This run uses the IHP SG13G2 PDK with a modified .lib file. The gates' delay, capacitance and power values were changed, so the results differ from those of the original IHP SG13G2. The other PDK files (.lef, .gds, wire RC) are unchanged.

--- config.mk ---
export PLATFORM = ihp-sg13g2
export DESIGN_NAME = pipe_stage_hold_buf
export DESIGN_NICKNAME = d
export VERILOG_FILES = /design/src/rtl/pipe_stage_hold_buf.sv
export SDC_FILE = /design/constraint.sdc
export NUM_CORES = 1
export LEC_CHECK = 0
export BUFFER_PORTS_ARGS = -buffer_cell sg13g2_buf_4
export CORE_MARGIN = 18
export CORE_UTILIZATION = 55
export DETAILED_ROUTE_END_ITERATION = 10
export GPL_TIMING_DRIVEN = 0
export LIB_FILES = /design/modified/sg13g2_stdcell_typ_1p20V_25C.lib
export PLACE_DENSITY = 0.89
export SYNTH_ARGS = -nofsm -noshare
export SYNTH_HDL_FRONTEND = slang
export SYNTH_SLANG_ARGS = --single-unit
--- constraint.sdc ---
create_clock -name CLK -period 3.49 [get_ports CLK]
set_clock_uncertainty 0.1 [all_clocks]
set_input_delay 0.5235 -clock CLK [delete_from_list [all_inputs] [get_ports CLK]]
set_output_delay 0.5235 -clock CLK [all_outputs]
set_load 0.02 [all_outputs]
--- src/rtl/pipe_stage_hold_buf.sv ---
// Pipeline stage register with a DEPTH-entry hold buffer: bubbles or freezes on HOLD,
// buffers incoming words, replays them in FIFO order once HOLD drops.
module pipe_stage_hold_buf #(
  parameter int unsigned     W         = 32,
  parameter int unsigned     DEPTH     = 4,
  parameter logic [W-1:0]    BUBBLE    = '0,
  parameter bit              HOLD_MODE = 1'b0,
  localparam int unsigned    CW        = $clog2(DEPTH + 1)
) (
  input  logic          CLK,
  input  logic          RST_N,
  input  logic [W-1:0]  D_IN,
  input  logic          IN_VALID,
  input  logic          HOLD,
  input  logic          FLUSH,
  output logic [W-1:0]  Q,
  output logic          Q_VALID,
  output logic          STALL_UP,
  output logic [CW-1:0] COUNT,
  output logic          OVERFLOW
);

  localparam int unsigned PW = (DEPTH > 1) ? $clog2(DEPTH) : 1;

  logic [W-1:0]  mem [DEPTH];
  logic [PW-1:0] wptr, rptr;
  logic          full, empty, push, pop, drop;

  // Explicit wrap so non-power-of-2 depths stay in range.
  function automatic logic [PW-1:0] ptr_inc(input logic [PW-1:0] p);
    return (p == PW'(DEPTH - 1)) ? '0 : p + PW'(1);
  endfunction

  assign full     = (COUNT == CW'(DEPTH));
  assign empty    = (COUNT == '0);
  assign STALL_UP = HOLD && full;

  // While draining, a valid input must queue behind buffered words; a simultaneous
  // pop frees the slot, so a push at full is legal only when HOLD is low.
  assign push = !FLUSH && IN_VALID && (HOLD ? !full : !empty);
  assign pop  = !FLUSH && !HOLD && !empty;
  assign drop = !FLUSH && HOLD && IN_VALID && full;

  always_ff @(posedge CLK) begin
    if (push) mem[wptr] <= D_IN;
  end

  always_ff @(posedge CLK) begin
    if (!RST_N) begin
      Q        <= BUBBLE;
      Q_VALID  <= 1'b0;
      COUNT    <= '0;
      OVERFLOW <= 1'b0;
      wptr     <= '0;
      rptr     <= '0;
    end else if (FLUSH) begin
      Q       <= BUBBLE;
      Q_VALID <= 1'b0;
      COUNT   <= '0;
      wptr    <= '0;
      rptr    <= '0;
    end else begin
      if (push) wptr <= ptr_inc(wptr);
      if (pop)  rptr <= ptr_inc(rptr);
      if (drop) OVERFLOW <= 1'b1;
      case ({push, pop})
        2'b10:   COUNT <= COUNT + CW'(1);
        2'b01:   COUNT <= COUNT - CW'(1);
        default: COUNT <= COUNT;
      endcase
      if (HOLD) begin
        if (!HOLD_MODE) begin
          Q       <= BUBBLE;
          Q_VALID <= 1'b0;
        end
      end else if (pop) begin
        Q       <= mem[rptr];
        Q_VALID <= 1'b1;
      end else if (IN_VALID) begin
        Q       <= D_IN;
        Q_VALID <= 1'b1;
      end else begin
        Q       <= BUBBLE;
        Q_VALID <= 1'b0;
      end
    end
  end

endmodule

--- ihp-sg13g2_excerpts/config.mk ---
# Some lines of ihp-sg13g2/config.mk
# The design's config.mk overrides what is set with ?=.
export DONT_USE_CELLS += \
sg13g2_lgcp_1 \
sg13g2_sighold \
sg13g2_slgcp_1 \
sg13g2_dfrbp_2
export MIN_ROUTING_LAYER    ?= Metal2
export MAX_ROUTING_LAYER    ?= Metal5
--- ihp-sg13g2_excerpts/tech.lef ---
# Some lines of ihp-sg13g2/lef/sg13g2_tech.lef
LAYER Metal1
  TYPE ROUTING ;
  DIRECTION HORIZONTAL ;
  PITCH 0.42 ;
  WIDTH 0.16 ;
END Metal1
LAYER Metal2
  TYPE ROUTING ;
  DIRECTION VERTICAL ;
  PITCH 0.48 ;
  WIDTH 0.20 ;
END Metal2
LAYER Metal3
  TYPE ROUTING ;
  DIRECTION HORIZONTAL ;
  PITCH 0.42 ;
  WIDTH 0.20 ;
END Metal3
LAYER Metal4
  TYPE ROUTING ;
  DIRECTION VERTICAL ;
  PITCH 0.48 ;
  WIDTH 0.20 ;
END Metal4
LAYER Metal5
  TYPE ROUTING ;
  DIRECTION HORIZONTAL ;
  PITCH 0.42 ;
  WIDTH 0.20 ;
END Metal5
# Some lines of ihp-sg13g2/lef/sg13g2_stdcell.lef
SITE CoreSite
  CLASS CORE ;
  SIZE 0.48 BY 3.78 ;
END CoreSite
--- ihp-sg13g2_excerpts/setRC.tcl ---
# Some lines of ihp-sg13g2/setRC.tcl
# Resistance in kohm and capacitance in pF, per um of wire. Final timing uses extracted values instead.
set_layer_rc -layer Metal2 -resistance 2.53519E-03 -capacitance 1.69121E-04
set_layer_rc -layer Metal3 -resistance 1.54329E-03 -capacitance 1.82832E-04
set_layer_rc -layer Metal4 -resistance 6.31424E-04 -capacitance 1.66454E-04
set_layer_rc -layer Metal5 -resistance 6.84051E-04 -capacitance 8.57431E-05
set_wire_rc -signal -resistance 2.07259E-03 -capacitance 1.73072E-04
set_wire_rc -clock -resistance 2.48603E-03 -capacitance 1.44812E-04
--- ihp-sg13g2_excerpts/modified/cells.lib ---
/* modified .lib: these are not the original PDK's values */
/* Excerpt of the modified library that the flow read. Cells: for some kinds of gate, the type with
   the most instances after synthesis (run 1). It also covers part of the worst setup path after
   synthesis (run 1). Delay tables are given for some arcs of that path, cut to the rows and columns
   near its slews and loads. Of an arc's conditions, only those that set its delay on the path are
   kept. Further tables are examples, with their first few index points only. Other cells,
   attributes and tables are omitted. */
/* /design/modified/sg13g2_stdcell_typ_1p20V_25C.lib (modified) */
library (sg13g2_stdcell_typ_1p20V_25C) {
  delay_model : table_lookup;
  capacitive_load_unit (1,pf);
  leakage_power_unit : "1pW";
  time_unit : "1ns";
  voltage_unit : "1V";
  nom_voltage : 1.2;
  power_lut_template (POWER_7x7ds1) {
    variable_1 : input_transition_time;
    variable_2 : total_output_net_capacitance;
  }
  lu_table_template (TIMING_DELAY_7x7ds1) {
    variable_1 : input_net_transition;
    variable_2 : total_output_net_capacitance;
  }
  power_lut_template (passive_POWER_7x1ds1) {
    variable_1 : input_transition_time;
  }
  cell (sg13g2_a21oi_1) {
    area : 9.072;
    cell_leakage_power : 88.1473;
    pin (Y) {
      direction : "output";
      function : "!((A1*A2)+B1)";
      max_capacitance : 0.3;
      timing () {
        related_pin : "A1";
        timing_sense : negative_unate;
        timing_type : combinational;
        cell_rise (TIMING_DELAY_7x7ds1) {
          index_1 ("0.0186, 0.0966, 0.174");
          index_2 ("0.001, 0.0234");
          values ( \
            "0.0436265, 0.166194", \
            "0.0675625, 0.196381", \
            "0.080665, 0.22176" \
          );
        }
      }
    }
    pin (A1) {
      direction : "input";
      capacitance : 0.0030742;
    }
    pin (A2) {
      direction : "input";
      capacitance : 0.00311048;
    }
    pin (B1) {
      direction : "input";
      capacitance : 0.00293586;
    }
  }
  cell (sg13g2_and3_1) {
    area : 12.7008;
    cell_leakage_power : 74.7976;
    pin (X) {
      direction : "output";
      function : "(A*B*C)";
      max_capacitance : 0.3;
      timing () {
        related_pin : "A";
        timing_sense : positive_unate;
        timing_type : combinational;
        cell_rise (TIMING_DELAY_7x7ds1) {
          index_1 ("0.0186, 0.0966, 0.174");
          index_2 ("0.001, 0.0234, 0.039");
          values ( \
            "0.114174, 0.210195, 0.266028", \
            "0.154559, 0.251229, 0.307428", \
            "0.183958, 0.282578, 0.338804" \
          );
        }
      }
    }
    pin (A) {
      direction : "input";
      capacitance : 0.00225679;
    }
    pin (B) {
      direction : "input";
      capacitance : 0.00223782;
    }
    pin (C) {
      direction : "input";
      capacitance : 0.00224501;
    }
  }
  cell (sg13g2_buf_8) {
    area : 23.5872;
    cell_leakage_power : 277.076;
    pin (X) {
      direction : "output";
      function : "A";
      max_capacitance : 2.4;
      timing () {
        related_pin : "A";
        timing_sense : positive_unate;
        timing_type : combinational;
        cell_fall (TIMING_DELAY_7x7ds1) {
          index_1 ("0.0186, 0.0966");
          index_2 ("0.001, 0.1872, 0.312");
          values ( \
            "0.102757, 0.209592, 0.267812", \
            "0.163323, 0.27213, 0.330448" \
          );
        }
      }
      internal_power () {
        related_pin : "A";
        rise_power (POWER_7x7ds1) {
          index_1 ("0.0186, 0.0966, 0.174");
          index_2 ("0.001, 0.1872, 0.312");
          values ( \
            "0.0424419, 0.0472959, 0.0475415", \
            "0.0416058, 0.0449647, 0.046126", \
            "0.0421283, 0.0442617, 0.0445268" \
          );
        }
      }
    }
    pin (A) {
      direction : "input";
      capacitance : 0.00848012;
    }
  }
  cell (sg13g2_dfrbpq_1) {
    area : 48.9888;
    cell_leakage_power : 367.572;
    pin (Q) {
      direction : "output";
      function : "IQ";
      max_capacitance : 0.3;
      timing () {
        related_pin : "CLK";
        timing_sense : non_unate;
        timing_type : rising_edge;
        cell_rise (TIMING_DELAY_7x7ds1) {
          index_1 ("0.0186, 0.0966, 0.174");
          index_2 ("0.001, 0.0234");
          values ( \
            "0.19539, 0.276945", \
            "0.242354, 0.324627", \
            "0.27444, 0.356563" \
          );
        }
      }
    }
    pin (CLK) {
      direction : "input";
      capacitance : 0.00271429;
      internal_power () {
        rise_power (passive_POWER_7x1ds1) {
          index_1 ("0.0186, 0.0966");
          values ( \
            "0.0167911, 0.016204" \
          );
        }
      }
    }
    pin (D) {
      direction : "input";
      capacitance : 0.00139123;
    }
    pin (RESET_B) {
      direction : "input";
      capacitance : 0.00498493;
    }
    ff (IQ,IQN) {
      clear : "RESET_B'";
      clocked_on : "CLK";
      next_state : "D";
    }
  }
  cell (sg13g2_inv_1) {
    area : 5.4432;
    cell_leakage_power : 23.9412;
    pin (Y) {
      direction : "output";
      function : "!(A)";
      max_capacitance : 0.3;
      timing () {
        related_pin : "A";
        timing_sense : negative_unate;
        timing_type : combinational;
        cell_rise (TIMING_DELAY_7x7ds1) {
          index_1 ("0.0186, 0.0966");
          index_2 ("0.001, 0.0234, 0.039");
          values ( \
            "0.0312583, 0.129043, 0.194768", \
            "0.0605468, 0.193616, 0.26196" \
          );
        }
      }
    }
    pin (A) {
      direction : "input";
      capacitance : 0.00223661;
    }
  }
  cell (sg13g2_mux2_1) {
    area : 18.144;
    cell_leakage_power : 155.194;
    pin (X) {
      direction : "output";
      function : "(!S*A0)+(S*A1)";
      max_capacitance : 0.3;
      timing () {
        related_pin : "A0";
        timing_sense : positive_unate;
        timing_type : combinational;
        cell_rise (TIMING_DELAY_7x7ds1) {
          index_1 ("0.0186, 0.0966");
          index_2 ("0.001, 0.0234, 0.039");
          values ( \
            "0.138417, 0.262146, 0.339918", \
            "0.200638, 0.32495, 0.402891" \
          );
        }
      }
      internal_power () {
        related_pin : "S";
        rise_power (POWER_7x7ds1) {
          index_1 ("0.0186, 0.0966, 0.174");
          index_2 ("0.001, 0.0234, 0.039");
          values ( \
            "0.0116183, 0.0121054, 0.0121406", \
            "0.0115014, 0.0119638, 0.0120386", \
            "0.0114614, 0.0118333, 0.0119121" \
          );
        }
      }
    }
    pin (A0) {
      direction : "input";
      capacitance : 0.00225225;
    }
    pin (A1) {
      direction : "input";
      capacitance : 0.00233653;
    }
    pin (S) {
      direction : "input";
      capacitance : 0.00409075;
    }
  }
  cell (sg13g2_nand2_2) {
    area : 10.8864;
    cell_leakage_power : 99.5689;
    pin (Y) {
      direction : "output";
      function : "!(A*B)";
      max_capacitance : 0.6;
      timing () {
        related_pin : "A";
        timing_sense : negative_unate;
        timing_type : combinational;
        cell_fall (TIMING_DELAY_7x7ds1) {
          index_1 ("0.0186, 0.0966");
          index_2 ("0.001, 0.0468");
          values ( \
            "0.0396954, 0.183736", \
            "0.0695898, 0.242936" \
          );
        }
      }
    }
    pin (A) {
      direction : "input";
      capacitance : 0.00458513;
    }
    pin (B) {
      direction : "input";
      capacitance : 0.00468477;
    }
  }
  cell (sg13g2_nor2_1) {
    area : 7.2576;
    cell_leakage_power : 39.8033;
    pin (Y) {
      direction : "output";
      function : "!(A+B)";
      max_capacitance : 0.3;
    }
    pin (A) {
      direction : "input";
      capacitance : 0.00294946;
    }
    pin (B) {
      direction : "input";
      capacitance : 0.00283149;
    }
  }
  cell (sg13g2_nor4_2) {
    area : 21.7728;
    pin (Y) {
      direction : "output";
      function : "!(A+B+C+D)";
      max_capacitance : 0.6;
      timing () {
        related_pin : "C";
        timing_sense : negative_unate;
        timing_type : combinational;
        cell_rise (TIMING_DELAY_7x7ds1) {
          index_1 ("0.0186, 0.0966");
          index_2 ("0.001, 0.0468");
          values ( \
            "0.113447, 0.454467", \
            "0.142805, 0.48686" \
          );
        }
      }
    }
    pin (A) {
      direction : "input";
      capacitance : 0.00558611;
    }
    pin (B) {
      direction : "input";
      capacitance : 0.00554565;
    }
    pin (C) {
      direction : "input";
      capacitance : 0.0055019;
    }
    pin (D) {
      direction : "input";
      capacitance : 0.00536795;
    }
  }
  cell (sg13g2_o21ai_1) {
    area : 9.072;
    cell_leakage_power : 98.7792;
    pin (Y) {
      direction : "output";
      function : "!((A1+A2)*B1)";
      max_capacitance : 0.3;
      timing () {
        related_pin : "B1";
        timing_sense : negative_unate;
        timing_type : combinational;
        when : "(!A1 * A2)";
        cell_rise (TIMING_DELAY_7x7ds1) {
          index_1 ("0.0186, 0.0966");
          index_2 ("0.001, 0.0234");
          values ( \
            "0.0296188, 0.117365", \
            "0.056491, 0.166399" \
          );
        }
      }
    }
    pin (A1) {
      direction : "input";
      capacitance : 0.00310183;
    }
    pin (A2) {
      direction : "input";
      capacitance : 0.00307335;
    }
    pin (B1) {
      direction : "input";
      capacitance : 0.00295286;
    }
  }
  cell (sg13g2_or3_1) {
    area : 12.7008;
    cell_leakage_power : 78.0307;
    pin (X) {
      direction : "output";
      function : "(A+B+C)";
      max_capacitance : 0.3;
      timing () {
        related_pin : "A";
        timing_sense : positive_unate;
        timing_type : combinational;
        cell_rise (TIMING_DELAY_7x7ds1) {
          index_1 ("0.0186, 0.0966");
          index_2 ("0.001, 0.0234");
          values ( \
            "0.0768221, 0.157314", \
            "0.125476, 0.206438" \
          );
        }
      }
    }
    pin (A) {
      direction : "input";
      capacitance : 0.00254235;
    }
    pin (B) {
      direction : "input";
      capacitance : 0.00247708;
    }
    pin (C) {
      direction : "input";
      capacitance : 0.00235502;
    }
  }
  cell (sg13g2_tiehi) {
    area : 7.2576;
    cell_leakage_power : 41.8076;
    pin (L_HI) {
      direction : "output";
      function : "1";
    }
  }
  cell (sg13g2_xnor2_1) {
    area : 14.5152;
    cell_leakage_power : 128.546;
    pin (Y) {
      direction : "output";
      function : "!(A^B)";
      max_capacitance : 0.3;
      timing () {
        related_pin : "A";
        timing_sense : non_unate;
        timing_type : combinational;
        cell_rise (TIMING_DELAY_7x7ds1) {
          index_1 ("0.0186, 0.0966");
          index_2 ("0.001, 0.0234, 0.039");
          values ( \
            "0.0805062, 0.275894, 0.408994", \
            "0.121268, 0.323503, 0.457141" \
          );
        }
      }
    }
    pin (A) {
      direction : "input";
      capacitance : 0.0059591;
    }
    pin (B) {
      direction : "input";
      capacitance : 0.00539361;
    }
  }
}
# results with the modified .lib
# [Cells and area after synthesis (run 1), for the excerpt's cell types]
[synth_cell_usage] cell_type="dfrbpq_1" count=171 total_area_um2=8377.1
[synth_cell_usage] cell_type="mux2_1" count=129 total_area_um2=2340.6
[synth_cell_usage] cell_type="o21ai_1" count=32 total_area_um2=290.3
[synth_cell_usage] cell_type="inv_1" count=32 total_area_um2=174.2
[synth_cell_usage] cell_type="nand2_2" count=30 total_area_um2=326.6
[synth_cell_usage] cell_type="buf_8" count=21 total_area_um2=495.3
[synth_cell_usage] cell_type="nor2_1" count=7 total_area_um2=50.8
[synth_cell_usage] cell_type="xnor2_1" count=5 total_area_um2=72.6
[synth_cell_usage] cell_type="and3_1" count=4 total_area_um2=50.8
[synth_cell_usage] cell_type="a21oi_1" count=4 total_area_um2=36.3
[synth_cell_usage] cell_type="or3_1" count=2 total_area_um2=25.4
[synth_cell_usage] cell_type="nor4_2" count=1 total_area_um2=21.8
[synth_cell_usage] cell_type="tiehi" count=1 total_area_um2=7.3
[synth_cell_usage] cell_type="types not in the excerpt (20)" count=77 total_area_um2=1810.7
[synth_cell_usage] cell_type="total" count=516 total_area_um2=14079.7

# [Worst setup path after synthesis (run 1), arc by arc]
# No wires, ideal clock.
[synth_launch] kind="input-to-reg" port_arrival_ns=0.5235
[synth_arcs] cell_type="buf_16" arc="A to X" edge_in_out="fall to fall" input_transition_ns=0.0000 fanout=7 load_cap_pF=0.0222 cell_delay_ns=0.0946 t_out_ns=0.6181
[synth_arcs] cell_type="nand2b_2" arc="A_N to Y" edge_in_out="fall to fall" input_transition_ns=0.0318 fanout=2 load_cap_pF=0.0113 cell_delay_ns=0.1631 t_out_ns=0.7812
[synth_arcs] cell_type="buf_8" arc="A to X" edge_in_out="fall to fall" input_transition_ns=0.0702 fanout=10 load_cap_pF=0.0317 cell_delay_ns=0.1606 t_out_ns=0.9418
[synth_arcs] cell_type="nor4_2" arc="C to Y" edge_in_out="fall to rise" input_transition_ns=0.0473 fanout=5 load_cap_pF=0.0308 cell_delay_ns=0.3469 t_out_ns=1.2888
[synth_arcs] cell_type="buf_8" arc="A to X" edge_in_out="rise to rise" input_transition_ns=0.3909 fanout=10 load_cap_pF=0.0466 cell_delay_ns=0.2994 t_out_ns=1.5882
[synth_arcs] cell_type="nand2_2" arc="A to Y" edge_in_out="rise to fall" input_transition_ns=0.0839 fanout=1 load_cap_pF=0.0029 cell_delay_ns=0.0716 t_out_ns=1.6598
[synth_arcs] cell_type="o21ai_1" arc="B1 to Y" edge_in_out="fall to rise" input_transition_ns=0.0485 fanout=1 load_cap_pF=0.0014 cell_delay_ns=0.0416 t_out_ns=1.7013
[synth_capture] arrival_ns=1.7013 required_time_ns=3.2234 path_slack_ns=1.5221

# results with the modified .lib
==> summary.txt, run 1 <==
Mapped Area = 14100 um2
Max Root-Sink Buffers = 3
post-cts sizing count = 0
ant diodes = 0
largest cells by area after synthesis = dfrbpq_1, mux2_1, mux4_1, buf_8, nand2_2
I/O pin count = 75
Setup Buffers After CTS = 0
final worst path period share = 0.884
largest area contributor in the netlist = dfrbpq_1
Min-Delay Endpoint = Q[5]
design area = 18300 um2
WHS = 31.1 ps
placer congestion estimate = 0.489
failing checks = max-fanout violations
IO Port Bufs = 73
Initial Util = 0.557
Multi-input gate area = 4740 um2
#FFs+latches synth = 171
worst-path fanout max = 8
final worst slack = 406 ps
tap cells = 0
Worst-Skew Late Latency = 670 ps
worst r2r dst = Q[10]
PD cells = 380 nW/um2
HP Class = in -> reg
max cap viols = 0
Final Power = 6.96 mW
most frequent cells after synthesis = dfrbpq_1, mux2_1, inv_1, mux4_1, o21ai_1
hold wc startpoint = D_IN[5]
crit path kind = in -> reg
row count = 42
fillcell total = 991
Placement Setup Slack = 373 ps
worst flop-to-flop path startpoint = COUNT[2]
Rel. slew slack = 0.735
Worst-Margin Slew = 664 ps
Chip Height = 196 um
run status = finished with violations
critical path launch point = RST_N
final wirelength = 25700 um
DIE WIDTH = 196 um
vias in the first global route = 5128
Total GRT Usage = 0.0893
max-fanout violation count = 1
Seq/Total Area, Yosys = 0.595
Slew Viols, Final = 0
FF+latch area = 8380 um2
share of layout cells above drive strength 1 = 0.233
CTS Hold Buffers Added = 4
CP Launch Type = input port
crit end category = register
Hold Path Depth = 3
vias per cell = 5.65
synthesis-to-layout area growth = 30.1%
post-route ant nets = 0
crit path time final = 3080 ps
drt pass-1 iters = 4
critical path arrival = 3460 ps
leakage = 395 nW
Area after DPL = 16600 um2
Remaining DRCs = 0
vias post-DR = 4827
htree depth = 5
Mean Syn Cell Area = 27.3 um2
Clock Sink Count = 171
Post-Synthesis Cells = 516
total negative slack = 0 ps
R2R cell count = 9
final-stage net count = 883
Post-synth top flop = dfrbpq_1
Final Hold Viols = 0
first-pass GRT wire length = 38800 um
total CTS buffers = 49
Worst R2R Setup Slack = 720 ps
core outline area = 25300 um2
critical path required time = 3860 ps
Yosys top cell area share = 0.595
Initial DRC Count = 254
CTS Root Cell = buf_8
initial antenna violation count = 0
Achievable Freq = 324 MHz
Cell variety after synth = 33
WL per Instance = 30.0 um
Core Util, Final = 0.724
RSZ-0062 raised after global routing = no
full die area = 38400 um2
Final setup viols = 0
Post-DP HPWL = 17900 um
TritonCTS clock tree = done
post-route insts no fill = 855
total grt overflow = 0
Clock Pin Slew Worst Setup and Hold Paths = 40 ps
pin count of the biggest net entering global routing = 17
YS warnings = 1
peak supply drop = 0.00439 V
most common cell in the netlist = dfrbpq_1
placed insts = 786
[sequential cells by signal, indices dropped and copies added, names as in the netlist, named ones only]
name and count:
Q_VALID 1, mem 128, wptr 2, OVERFLOW 1
COUNT 3, rptr 2, Q 32
[cells in the final DEF, fill, tap and decap left out, drive strengths merged, types with 2 or more instances in the layout]
cell type	Yosys	routed
dlygate4sd3	0	9
nand2	32	32
xnor2	5	5
o21ai	32	32
a21oi	5	5
mux4	32	32
nor2b	5	5
nor4	4	4
nand3	6	6
buf	36	196
mux2	129	129
dfrbpq	171	171
nand2b	3	3
or3	2	2
nor2	8	8
and3	4	4
inv	32	32
tiehi	1	171
nor3	4	4
[logic make-up (layout without fill, tap and decap cells)]
group,after synthesis,count (layout),share of synthesized area
other,1,171,0.000515
buffers and inverters,68,237,0.0677
flip-flops,171,171,0.595
multiplexers,161,161,0.253
AO/OA/AOI/OAI,39,39,0.0259
AND/OR/NAND/NOR,70,70,0.0519
XOR/XNOR,6,6,0.00619
[power breakdown]
group	internal, mW	switching (mW)
clock	1.65	0.647
sequential	4.29	0.0461
combinational	0.222	0.111
[worst max path at each step]
stage / to / slack [ps] / cells past startpoint
finish: Q[26] / 410 / 10
global route: Q[21] / 270 / 10
CTS: Q[8] / 530 / 10
detailed placement: Q[21] / 370 / 9
global placement: Q[31] / 1120 / 7
floorplan: Q[12] / 1520 / 7
[final cells by class]
| type | instances | area share |
|---|---|---|
| sequential | 171 | 0.457 |
| multi-input combinational | 276 | 0.259 |
| clock buffer | 60 | 0.0876 |
| timing repair buffer | 109 | 0.0766 |
| tie | 171 | 0.0677 |
| buffer | 36 | 0.0425 |
| inverter | 32 | 0.00951 |
[layer usage]
metal / up-vias / wire [um] / track usage
Metal5: - / 0 / 0
Metal4: 0 / 455 / 0.000461
Metal3: 81 / 10200 / 0.128
Metal2: 2253 / 15000 / 0.243
Metal1: 2493 / - / -
[critical path, stage by stage]
cell and delay (ps):
dlygate4sd3_1 570, buf_4 170, nand2b_2 90, buf_8 160, buf_1 270, nor4_2 620, buf_8 350, buf_1 430
nand2_2 170, o21ai_1 100
No activity file was read; power rests on OpenSTA's default activity.
==> inputs of run 2 (changes only) <==
- CELL_PAD_IN_SITES_DETAIL_PLACEMENT: not set -> 2
- CELL_PAD_IN_SITES_GLOBAL_PLACEMENT: not set -> 2
- CORE_UTILIZATION: 55 -> 48
- PLACE_DENSITY: 0.89 -> 0.95
# results with the modified .lib
==> summary.txt, run 2 (synthesized netlist as in run 1, its figures left out) <==
number of flip-flops in the largest register = 128
max cap viols = 0
critical path launch point = RST_N
most frequent cells in the layout = dfrbpq_1, tiehi, mux2_1, buf_4, buf_8
IO Port Bufs = 73
first-pass GRT wire length = 49500 um
leakage = 552 nW
Initial Util = 0.484
Clock Sink Count = 171
WHS = 32.4 ps
final-stage net count = 877
HP Class = in -> reg
peak supply drop = 0.00614 V
Worst R2R Setup Slack = 530 ps
placed insts = 786
Total GRT Usage = 0.107
core outline area = 29100 um2
Core Util, Final = 0.627
worst-path fanout max = 8
synthesis-to-layout area growth = 29.4%
PD cells = 386 nW/um2
DIE WIDTH = 207 um
total CTS buffers = 49
fillcell total = 1471
Chip Height = 207 um
total grt overflow = 0
Reg with most FFs = mem
CTS Hold Buffers Added = 2
row count = 45
Final Hold Viols = 0
vias per cell = 5.96
hold wc startpoint = FLUSH
Post-DP HPWL = 21200 um
Placement Setup Slack = 164 ps
Final setup viols = 0
Worst-Skew Late Latency = 680 ps
full die area = 43000 um2
Rel. slew slack = 0.711
pin count of the biggest net entering global routing = 17
vias post-DR = 5064
Remaining DRCs = 0
tap cells = 0
worst flop-to-flop path startpoint = COUNT[2]
max-fanout violation count = 1
crit end category = register
I/O pin count = 75
placer congestion estimate = 0.500
Initial DRC Count = 293
Clock Pin Slew Worst Setup and Hold Paths = 50 ps
vias in the first global route = 5665
ant diodes = 0
final worst path period share = 0.905
htree depth = 5
critical path required time = 3870 ps
final wirelength = 33000 um
run status = finished with violations
RSZ-0062 raised after global routing = no
CTS Root Cell = buf_8
Worst-Margin Slew = 724 ps
critical path arrival = 3540 ps
CP Launch Type = input port
initial antenna violation count = 0
post-route ant nets = 0
drt pass-1 iters = 4
crit path time final = 3160 ps
Setup Buffers After CTS = 0
Slew Viols, Final = 0
share of layout cells above drive strength 1 = 0.234
failing checks = max-fanout violations
post-route insts no fill = 849
WL per Instance = 38.9 um
Achievable Freq = 317 MHz
Max Root-Sink Buffers = 3
biggest regs = mem x128, Q x32, COUNT x3
TritonCTS clock tree = done
crit path kind = in -> reg
total negative slack = 0 ps
final worst slack = 332 ps
post-cts sizing count = 0
## run 2: cell types whose count changed in the layout (fill, tap and decap cells not counted), sizes merged
cell,change
dlygate4sd3,-6
## run 2: worst paths after layout
path	end	cells after the start
worst max-delay path	Q[27]	10
worst min-delay path	OVERFLOW	4
worst max register to register	Q[10]	9
worst min register to register	OVERFLOW	2
## run 2: metrics by stage
stage | power [mW] | area [um2]
2_1_floorplan | 4.61 | 15300
3_3_place_gp | 4.68 | 16400
3_5_place_dp | 4.71 | 16600
4_1_cts | 7.02 | 18200
5_1_grt | 7.15 | 18200
6_report | 7.03 | 18200
## run 2: routing by layer
| layer | part of all wire | vias to the layer above | track usage | wire length (um) |
|---|---|---|---|---|
| Metal2 | 0.61 | 2496 | 0.301 | 20300 |
| Metal1 | - | 2504 | - | - |
| Metal4 | 0.014 | 0 | 0.00208 | 455 |
| Metal5 | 0 | - | 0 | 0 |
| Metal3 | 0.37 | 64 | 0.142 | 12300 |
## run 2: cell type report
| cell class | instances | area [um2] | share of cell area |
|---|---|---|---|
| tie | 171 | 1240 | 0.0681 |
| timing repair buffer | 103 | 1300 | 0.0716 |
| clock buffer | 60 | 1600 | 0.0880 |
| multi-input combinational | 276 | 4740 | 0.260 |
| buffer | 36 | 778 | 0.0427 |
| sequential | 171 | 8380 | 0.460 |
| inverter | 32 | 174 | 0.00956 |
## run 2: critical path, stage by stage
cell and delay, ps:
dlygate4sd3_1 570, buf_4 170, nand2b_2 90, buf_8 160
buf_1 280, nor4_2 650, buf_8 360, buf_1 460
nand2_2 180, o21ai_1 110
## run 2: power by group
group	internal (mW)	total [mW]	switching (mW)
logic	0.218	0.347	0.129
clock network	1.65	2.34	0.687
registers	4.29	4.34	0.0543
total	6.15	7.03	0.871
==> inputs of run 3 (changes only) <==
- CORE_ASPECT_RATIO: not set -> 0.6
# results with the modified .lib
==> summary.txt, run 3 (synthesized netlist as in run 1, its figures left out) <==
run status = finished with violations
failing checks = max-fanout violations
RSZ-0062 raised after global routing = no
number of flip-flops in the largest register = 128
Max Root-Sink Buffers = 3
WL per Instance = 41.6 um
final worst path period share = 0.899
Reg with most FFs = mem
Worst-Margin Slew = 717 ps
Worst R2R Setup Slack = 350 ps
TritonCTS clock tree = done
critical path arrival = 3530 ps
Metal3 wire len = 14000 um
max-fanout violation count = 1
post-route insts no fill = 849
vias in the first global route = 5869
critical path required time = 3880 ps
CP max stage delay = 500 ps
Placement Setup Slack = 127 ps
final-stage net count = 877
R2R cell count = 9
PD cells = 385 nW/um2
CP endpoint = Q[10]
pin count of the biggest net entering global routing = 17
Initial Util = 0.496
HP Class = in -> reg
tap cells = 0
DRT Metal2 WL = 20500 um
worst-path fanout max = 8
synthesis-to-layout area growth = 29.5%
slowest stage cell, crit path = buf_1
vias post-DR = 5272
fillcell total = 1398
WHS = 47.2 ps
CP Launch Type = register
worst r2r dst = Q[10]
placer congestion estimate = 0.463
vias per cell = 6.21
CTS Root Cell = buf_8
WL Metal4 = 827 um
Final setup viols = 0
ant diodes = 0
post-cts sizing count = 0
worst flop-to-flop path startpoint = COUNT[2]
total grt overflow = 0
crit path kind = reg -> reg
I/O pin count = 75
Clock Pin Slew Worst Setup and Hold Paths = 50 ps
full die area = 43400 um2
max cap viols = 0
biggest regs = mem x128, Q x32, COUNT x3
Rel. slew slack = 0.714
critical path launch point = COUNT[2]
initial antenna violation count = 0
IO Port Bufs = 73
Initial DRC Count = 244
Hold Path Depth = 3
peak supply drop = 0.00568 V
first-pass GRT wire length = 52500 um
total negative slack = 0 ps
Total GRT Usage = 0.111
Achievable Freq = 319 MHz
Chip Height = 169 um
final wirelength = 35300 um
Post-DP HPWL = 21800 um
drt pass-1 iters = 4
worst-path cell chain = buf_8 -> nor3_1 -> nor3_2 -> nand2b_1 -> buf_4 -> buf_1 -> buf_8 -> buf_1 -> o21ai_1
post-route ant nets = 0
Final Hold Viols = 0
leakage = 526 nW
row count = 34
crit end category = register
Worst-Skew Late Latency = 670 ps
crit path time final = 3140 ps
htree depth = 5
most frequent cells in the layout = dfrbpq_1, tiehi, mux2_1, buf_4, buf_8
Slew Viols, Final = 0
core outline area = 28400 um2
Remaining DRCs = 0
total CTS buffers = 49
final worst slack = 352 ps
placed insts = 786
Clock Sink Count = 171
DIE WIDTH = 257 um
share of layout cells above drive strength 1 = 0.236
[run 3: changes by cell type in the layout (fill, tap and decap cells not counted)]
cell           delta
dlygate4sd3_1     -1
buf_8             +1
[run 3: per-stage QoR]
| step | util | cell area [um2] | total power, mW |
|---|---|---|---|
| 6_report | 0.642 | 18200 | 7.03 |
| 5_1_grt | 0.642 | 18200 | 7.16 |
| 4_1_cts | 0.641 | 18200 | 7.02 |
| 3_5_place_dp | 0.584 | 16600 | 4.71 |
| 3_3_place_gp | 0.577 | 16400 | 4.68 |
| 2_1_floorplan | - | 15300 | 4.61 |
[run 3: timing repair]
action                                  4_1_cts  5_1_grt
hold buffers                                  1        1
endpoints found under the setup margin        0        1
hold endpoints to repair                      1        1
setup buffers                                 0        1
[run 3: per-layer routing]
| metal | up-vias | part of all wire | track usage |
|---|---|---|---|
| Metal1 | 2491 | - | - |
| Metal2 | 2668 | 0.58 | 0.298 |
| Metal3 | 109 | 0.39 | 0.157 |
| Metal4 | 4 | 0.023 | 0.00351 |
| Metal5 | - | 0.0017 | 0.000560 |
[run 3: worst min-delay path by stage]
stage | start | slack [ps] | end
floorplan | OVERFLOW | 290 | OVERFLOW
CTS | D_IN[28] | 20 | Q[28]
global placement | OVERFLOW | 250 | OVERFLOW
global route | D_IN[28] | 10 | Q[28]
detailed placement | OVERFLOW | 260 | OVERFLOW
finish | D_IN[15] | 50 | Q[15]
[run 3: worst max-delay path: cells and delay by family (launching register included)]
kind	cells	cell delay, ps
and+or+nand+nor	3	700
AOI/OAI and AO/OA	1	190
buffers and inverters	5	1680
DFF	1	290
[run 3: final cells by class]
| cell class | count | area, um2 | area share |
|---|---|---|---|
| Sequential cell | 171 | 8380 | 0.460 |
| Multi-Input combinational cell | 276 | 4740 | 0.260 |
| Clock buffer | 60 | 1600 | 0.0880 |
| Timing Repair Buffer | 103 | 1310 | 0.0720 |
| Tie cell | 171 | 1240 | 0.0681 |
| Buffer | 36 | 778 | 0.0427 |
| Inverter | 32 | 174 | 0.00956 |
[run 3: power breakdown]
part | switching [mW] | internal [mW]
combinational | 0.134 | 0.218
sequential | 0.0557 | 4.29
clock | 0.683 | 1.65
